===== src/rtl/melody_sequencer.sv =====
// Plays an 8-note C4..C5 scale on a piezo buzzer: per-note half-period divider,
// duration counter and IDLE/TONE/GAP playback FSM. Optional MELODY_TEMPO_EN adds a tempo port.
module melody_sequencer #(
  parameter int unsigned NOTE_CYC = 12500000,
  parameter int unsigned GAP_CYC  = 1000000,
  parameter int unsigned LOOP     = 0
) (
  input  logic       clk_50MHz,
  input  logic       reset_button,
  input  logic       start,
  input  logic       stop,
`ifdef MELODY_TEMPO_EN
  input  logic [1:0] tempo,
`endif
  output logic       buzzer,
  output logic       busy,
  output logic [2:0] note_idx,
  output logic       done
);

  typedef enum logic [1:0] {IDLE, TONE, GAP} state_t;

  localparam logic [31:0] NOTE_LAST = 32'(NOTE_CYC - 1);
  localparam logic [31:0] GAP_LAST  = 32'(GAP_CYC - 1);

  state_t      state;
  logic [16:0] tone_cnt;
  logic [31:0] dur_cnt;
  logic [31:0] tone_last;

  function automatic logic [16:0] half_period(input logic [2:0] idx);
    logic [16:0] n;
    case (idx)
      3'd0:    n = 17'd95554;
      3'd1:    n = 17'd85131;
      3'd2:    n = 17'd75842;
      3'd3:    n = 17'd71585;
      3'd4:    n = 17'd63775;
      3'd5:    n = 17'd56817;
      3'd6:    n = 17'd50618;
      default: n = 17'd47777;
    endcase
    return n;
  endfunction

`ifndef MELODY_TEMPO_EN
  assign tone_last = NOTE_LAST;
`endif

  always_ff @(posedge clk_50MHz) begin
    if (reset_button) begin
      state    <= IDLE;
      buzzer   <= 1'b0;
      busy     <= 1'b0;
      note_idx <= '0;
      done     <= 1'b0;
      tone_cnt <= '0;
      dur_cnt  <= '0;
`ifdef MELODY_TEMPO_EN
      tone_last <= NOTE_LAST;
`endif
    end else begin
      done <= 1'b0;
      if (stop) begin
        state    <= IDLE;
        buzzer   <= 1'b0;
        busy     <= 1'b0;
        note_idx <= '0;
        tone_cnt <= '0;
        dur_cnt  <= '0;
      end else begin
        case (state)
          IDLE: begin
            buzzer <= 1'b0;
            busy   <= 1'b0;
            if (start) begin
              state    <= TONE;
              busy     <= 1'b1;
              note_idx <= '0;
              tone_cnt <= '0;
              dur_cnt  <= '0;
`ifdef MELODY_TEMPO_EN
              // Tempo is captured once per melody so later changes cannot stretch a note midway.
              tone_last <= (32'(NOTE_CYC) << tempo) - 32'd1;
`endif
            end
          end
          TONE: begin
            if (dur_cnt == tone_last) begin
              state    <= GAP;
              buzzer   <= 1'b0;
              dur_cnt  <= '0;
              tone_cnt <= '0;
            end else begin
              dur_cnt <= dur_cnt + 32'd1;
              if (tone_cnt == half_period(note_idx)) begin
                tone_cnt <= '0;
                buzzer   <= ~buzzer;
              end else begin
                tone_cnt <= tone_cnt + 17'd1;
              end
            end
          end
          GAP: begin
            buzzer <= 1'b0;
            if (dur_cnt == GAP_LAST) begin
              dur_cnt  <= '0;
              tone_cnt <= '0;
              if (note_idx != 3'd7) begin
                note_idx <= note_idx + 3'd1;
                state    <= TONE;
              end else if (LOOP != 0) begin
                note_idx <= '0;
                state    <= TONE;
              end else begin
                note_idx <= '0;
                state    <= IDLE;
                busy     <= 1'b0;
                done     <= 1'b1;
              end
            end else begin
              dur_cnt <= dur_cnt + 32'd1;
            end
          end
          default: begin
            state  <= IDLE;
            buzzer <= 1'b0;
            busy   <= 1'b0;
          end
        endcase
      end
    end
  end

endmodule


===== config.mk =====
export PLATFORM = ihp-sg13g2
export DESIGN_NAME = melody_sequencer
export DESIGN_NICKNAME = d
export VERILOG_FILES = /design/src/rtl/melody_sequencer.sv
export SDC_FILE = /design/constraint.sdc
export NUM_CORES = 1
export LEC_CHECK = 0
export ABC_AREA = 1
export BUFFER_PORTS_ARGS = -buffer_cell sg13g2_buf_4
export CAP_MARGIN = 20
export CORE_MARGIN = 20
export CORE_UTILIZATION = 50
export CTS_BUF_LIST = sg13g2_buf_8
export DETAILED_ROUTE_END_ITERATION = 10
export PLACE_DENSITY = 0.71
export SETUP_SLACK_MARGIN = 0.15
export SYNTH_ARGS = -nofsm -noshare
export SYNTH_HDL_FRONTEND = slang
export SYNTH_SLANG_ARGS = --single-unit

===== constraint.sdc =====
create_clock -name clk_50MHz -period 1.4 [get_ports clk_50MHz]
set_input_delay 0.14 -clock clk_50MHz [delete_from_list [all_inputs] [get_ports clk_50MHz]]
set_output_delay 0.14 -clock clk_50MHz [all_outputs]
set_load 0.05 [all_outputs]

Word-level counts from Yosys, hierarchy flattened
Index checks and enable logic that the tools add are counted.

word-level totals
  output and inout bits = 6
  flip-flop bits (word level) = 57
  logic and storage cells = 70
  input bits = 4

cells by class
  bitwise operators = 4
  add/sub/neg operators = 3
  mux-type cells = 28
  equal/unequal tests = 16
  reductions and logical operators = 12

operator list
  kind                     number
  $mux W17                 8
  $pmux W17 S7             1
  $mux W32                 3
  $pmux W32 S3             1
  $pmux W17 S3             1
  $add A32 B1 Y32 const B  1
  $eq A32 B20 Y1 const B   1
  $eq A32 B24 Y1 const B   1
  $add A17 B1 Y17 const B  1
  $eq A17 B17 Y1           1
  $reduce_and A3 Y1        4
  $eq A3 B3 Y1 const B     3
  $mux W3                  3
  $ne A2 B2 Y1 const B     4
  $reduce_or A4 Y1         2
  $eq A3 B2 Y1 const B     2
  $mux W2                  3
  $pmux W2 S3              1
  $pmux W3 S2              1
  $mux W1                  5
  $not A1 Y1               4
  $add A3 B1 Y3 const B    1
  $eq A3 B1 Y1 const B     1
  $logic_not A3 Y1         1
  9 further kinds          9

Longest topological paths before layout
  depth after elaboration = 10
  depth in mapped cells = 14
  mapped depth without buffers = 14

Worst setup path after synthesis
Ideal clock, no wire load.

  kind = register -> register
  start point = register note_idx[0]
  end point = register tone_cnt[12]
  slack = -318 ps
  arrival time = 1593 ps
  stages on the path, launching flop included = 12
  period minus slack after synthesis = 1718 ps
  path buffers = 1
  data required time = 1275 ps
  cells stage by stage = dfrbpq_1 > nand2_2 > nor2b_1 > o21ai_1 > nand2_1 > xnor2_1 > nor4_1 > nor2b_1 > nor2_1 > o21ai_1 > buf_2 > nor3_1

between the ends
  longest elaborated chain between the ends = 10

RTL lines
  item                                        line  text
  start, declared                             17    output logic [2:0] note_idx,
  start signal, assigned                      110   note_idx <= note_idx + 3'd1;
  $eq A3 B3 Y1, or another cell as far along  33    case (idx)
  $pmux W17 S7 *                              33
  $mux W17 *                                  89    if (dur_cnt == tone_last) begin
  $mux W17 *                                  72    case (state)
  $mux W17 *                                  64    if (stop) begin
  $mux W17 *                                  51    if (reset_button) begin
  $eq A17 B17 Y1 *                            96    if (tone_cnt == half_period(note_idx)) begin
  $mux W17 *                                  96
  $mux W17 *                                  89
  $pmux W17 S3 *                              72
  end signal, assigned                        100   tone_cnt <= tone_cnt + 17'd1;
  end, declared                               27    logic [16:0] tone_cnt;

Mark *: on every way between the ends. The rest lies on a longest branch, timed or not. The select of a mux whose other input is x is not followed.
A chain may end at the register's enable or synchronous reset.

Worst setup path after layout
  start point = register tone_cnt[1]
  end point = register tone_cnt[16]

between the ends
  longest elaborated chain between the ends = 4

RTL lines
  item                                               line
  $add A17 B1 Y17 or $eq A17 B17 Y1 (tied branches)  100, 96
  $mux W17 *                                         96
  $mux W17 *                                         89
  $pmux W17 S3 *                                     72

Mark *: on every way between the ends. The rest lies on a longest branch, timed or not.

==> key figures <==
Logic synthesis
  • Leading area contributor after synthesis: dfrbpq_1
  • Syn_area_per_cell: about 14 sq um
  • Seq/Total Area, Yosys: 46.61%
  • Yosys warns: 1
  • Top post-synthesis cells by area: dfrbpq_1 47%, nand2_1 8.8%, nor2_1 7.4%
  • Post-synth cell types: 30
  • Cell Area, Synth: 5991 sq um
  • Mapped Cells: 436
  • Top-area cell type share of the netlist area: 46.61%
  • #FFs+latches synth: 57

Floorplan
  • Initial cell density of the core: 51.95%
  • Ports: 10
  • Std-Cell Rows: 28
  • Chip width: roughly 150 microns
  • Die area: 22340 sq um
  • Die height: between 100 and 150 microns
  • Num tapcells: 0
  • Core area: 11530 sq um

Clock tree
  • Post-CTS Hold Buffers: 0
  • CTS Sinks: 57
  • H-tree levels: 4
  • Clk pin slew, worst setup/hold paths: 0.03 ns
  • Clock root buffer: buf_8
  • Worst-skew pair later-pin latency: 0.22 ns
  • CTS max path bufs: 2
  • CTS tree: done
  • CTS Buf Count: 17

Worst hold path
  • Hold Path Class: in2reg
  • Hold Crit Start: reset_button
  • Hold endpoint: state[0]
  • Hold path depth: 4

Route
  • Routed wl Metal3: 5876 microns
  • Antenna Nets Post-Route: 0
  • Routed WL: roughly 15000 microns
  • Vias per Instance: 5.361
  • DR DRC count: 0
  • DR top layer: Metal5
  • Routed Metal2 length: just under 8000 microns
  • WL per Instance: 19.56 microns
  • Drt first pass iters: 5
  • Vias: 4058
  • Initial DRC Count: 373
  • Metal4 WL: 1044 microns

Power and ir drop
  • Overall Power: about 4.0 mW
  • Leakage: 209.4 nW
  • Power per standard cell area: 435.0 nW/um^2
  • Worst vdd ir: 6.689 mV

STA
  • Final setup margin: -0.2696 ns
  • Fmax: approximately 0.6 GHz
  • Final hold slack: 0.2272 ns
  • Worst-margin pin slew: 0.2049 ns
  • Final period util: 119.3%
  • Max-fanout violation count: 1
  • Clock Skew: roughly 0.0055 ns
  • Fin crit period: 1.670 ns
  • Final Hold Viols: 0
  • Final Max Tran Viols: 0
  • Unrepaired setup endpoints after global routing: yes
  • Worst slew margin: 91.83%
  • # setup viols final: 50

Global route
  • Vias in the first global route: 3792
  • First-pass GRT wire length: between 20000 and 25000 microns
  • Total GRT Usage: ~8.5%
  • Pin count of the biggest net entering global routing: 17
  • Initial antenna violation count: 0
  • Total grt overflow: 0

Final layout
  • Core Util, Final: 80.02%
  • ANT cells: 0
  • Most frequent cells in the layout: 194 x buf_1, 64 x inv_1, 57 x tiehi
  • Number of fill cells in the layout: between 400 and 500
  • Share of cells above drive strength 1: about a quarter
  • Final net count: 748
  • Area growth syn-to-layout: 54.03%
  • Most common cell after layout, fill and taps aside: buf_1

Worst setup path
  • WS Path Type: reg2reg
  • Reg2Reg Launch Point: tone_cnt[1]
  • Reg2reg setup slack: -0.27 ns
  • CP required: 1.50 ns
  • Critical Path Fanout Max: 2
  • R2R depth: 15
  • CP endpoint kind: flip-flop
  • Critical Path Source Type: flip-flop
  • Crit path arrival time: approximately 1.8 ns
  • Critical R2R Capture: tone_cnt[16]

Placed design
  • Detailed Place HPWL: about 9000 microns
  • Last weighted congestion value of the routability-driven placer: 0.4531
  • Port Buffer Count: 9

Flow run
  • Max-cap violations: 0

Outcome
  • Status: finished, violations left
  • Failing checks: max-fanout violations, negative setup slack
[metrics by stage]
| stage | cells | setup TNS, ns | worst slack (ns) | cell area (sq um) |
|---|---|---|---|---|
| 2_1_floorplan | 492 | -2.346 | -0.1737 | 6443 |
| 3_3_place_gp | 630 | -1.591 | -0.1178 | 7524 |
| 3_5_place_dp | 630 | -3.455 | -0.1837 | 7524 |
| 4_1_cts | 721 | -2.259 | -0.1152 | 8718 |
| 5_1_grt | 757 | -11.86 | -0.4169 | 9228 |
| 6_report | 757 | -6.672 | -0.2696 | 9228 |
[logic make-up after synthesis]
logic type | share of synthesized area (%)
AOI/OAI and AO/OA | 10.05
xor gates and xnor gates | 3.634
buffers and inverters | 6.511
DFF | 46.61
other | 0.1211
and+or+nand+nor | 33.07
[registers in the layout, indices dropped and copies added (netlist names)]
| register | count |
|---|---|
| state | 2 |
| buzzer | 1 |
| done | 1 |
| tone_cnt | 17 |
| note_idx | 3 |
| busy | 1 |
| dur_cnt | 32 |
[repair_timing]
item,CTS,global route
pin swaps,26,35
gates resized for setup,59,61
endpoints found under the setup margin,49,52
setup buffers,59,36
[how the worst max path moves through the flow]
| stage | startpoint | end | slack [ns] | depth (start not counted) |
|---|---|---|---|---|
| global route | tone_cnt[1] | tone_cnt[16] | -0.42 | 15 |
| floorplan | note_idx[1] | tone_cnt[12] | -0.17 | 11 |
| finish | tone_cnt[1] | tone_cnt[16] | -0.27 | 15 |
| CTS | tone_cnt[2] | tone_cnt[14] | -0.12 | 12 |
| global placement | dur_cnt[19] | tone_cnt[16] | -0.12 | 13 |
| detailed placement | dur_cnt[18] | tone_cnt[16] | -0.18 | 13 |
[layer usage]
layer / vias up / global-route usage, %
Metal5: - / 0
Metal4: 2 / 0.2518
Metal3: 188 / 12.54
Metal2: 1817 / 22.22
Metal1: 2051 / -
[area by class of cell]
type	count	area, sq um	area share [%]
Inverter	63	382.8	4.149
Clock inverter	15	81.65	0.8848
Tie cell	57	413.7	4.483
Multi-Input combinational cell	310	3222	34.92
Clock buffer	17	401.0	4.345
Timing Repair Buffer	238	1911	20.70
Sequential cell	57	2816	30.52
[synth_stat cells]
library cell,number
buf_1,4
inv_1,60
buf_2,1
nand3b_1,1
nand2_2,5
a221oi_1,4
nand4_1,9
nand2_1,73
nor2b_1,8
a21o_1,4
tiehi,1
and2_1,1
dfrbpq_1,57
nor2b_2,2
a21oi_1,32
nor2_2,2
inv_2,2
nand2b_1,4
o21ai_1,16
inv_4,1
and3_1,1
a21oi_2,1
nand3_1,19
nor3_1,34
nor2_1,61
a22oi_1,4
nor4_1,9
xnor2_1,15
nor3_2,4
nor4_2,1
[worst max-delay path, stage by stage, from the launching register on]
cell and delay (ns):
dfrbpq_2 0.18, nand3_1 0.13, nor2_2 0.08, buf_1 0.10
nand2_2 0.05, nor2_2 0.06, nand4_1 0.15, nor2_1 0.11
nand3_1 0.14, nor3_2 0.15, nand2_2 0.09, nor2_2 0.10
nand2_2 0.07, nand2_2 0.04, nand2_2 0.05, nor2_2 0.05
[where the power goes]
group          switching (mW)  internal, mW  total [mW]
Combinational           0.203         0.123       0.326
Clock                   0.546         0.914        1.46
Sequential            0.00686          2.22        2.23
Power figures use the tool's default switching activity.
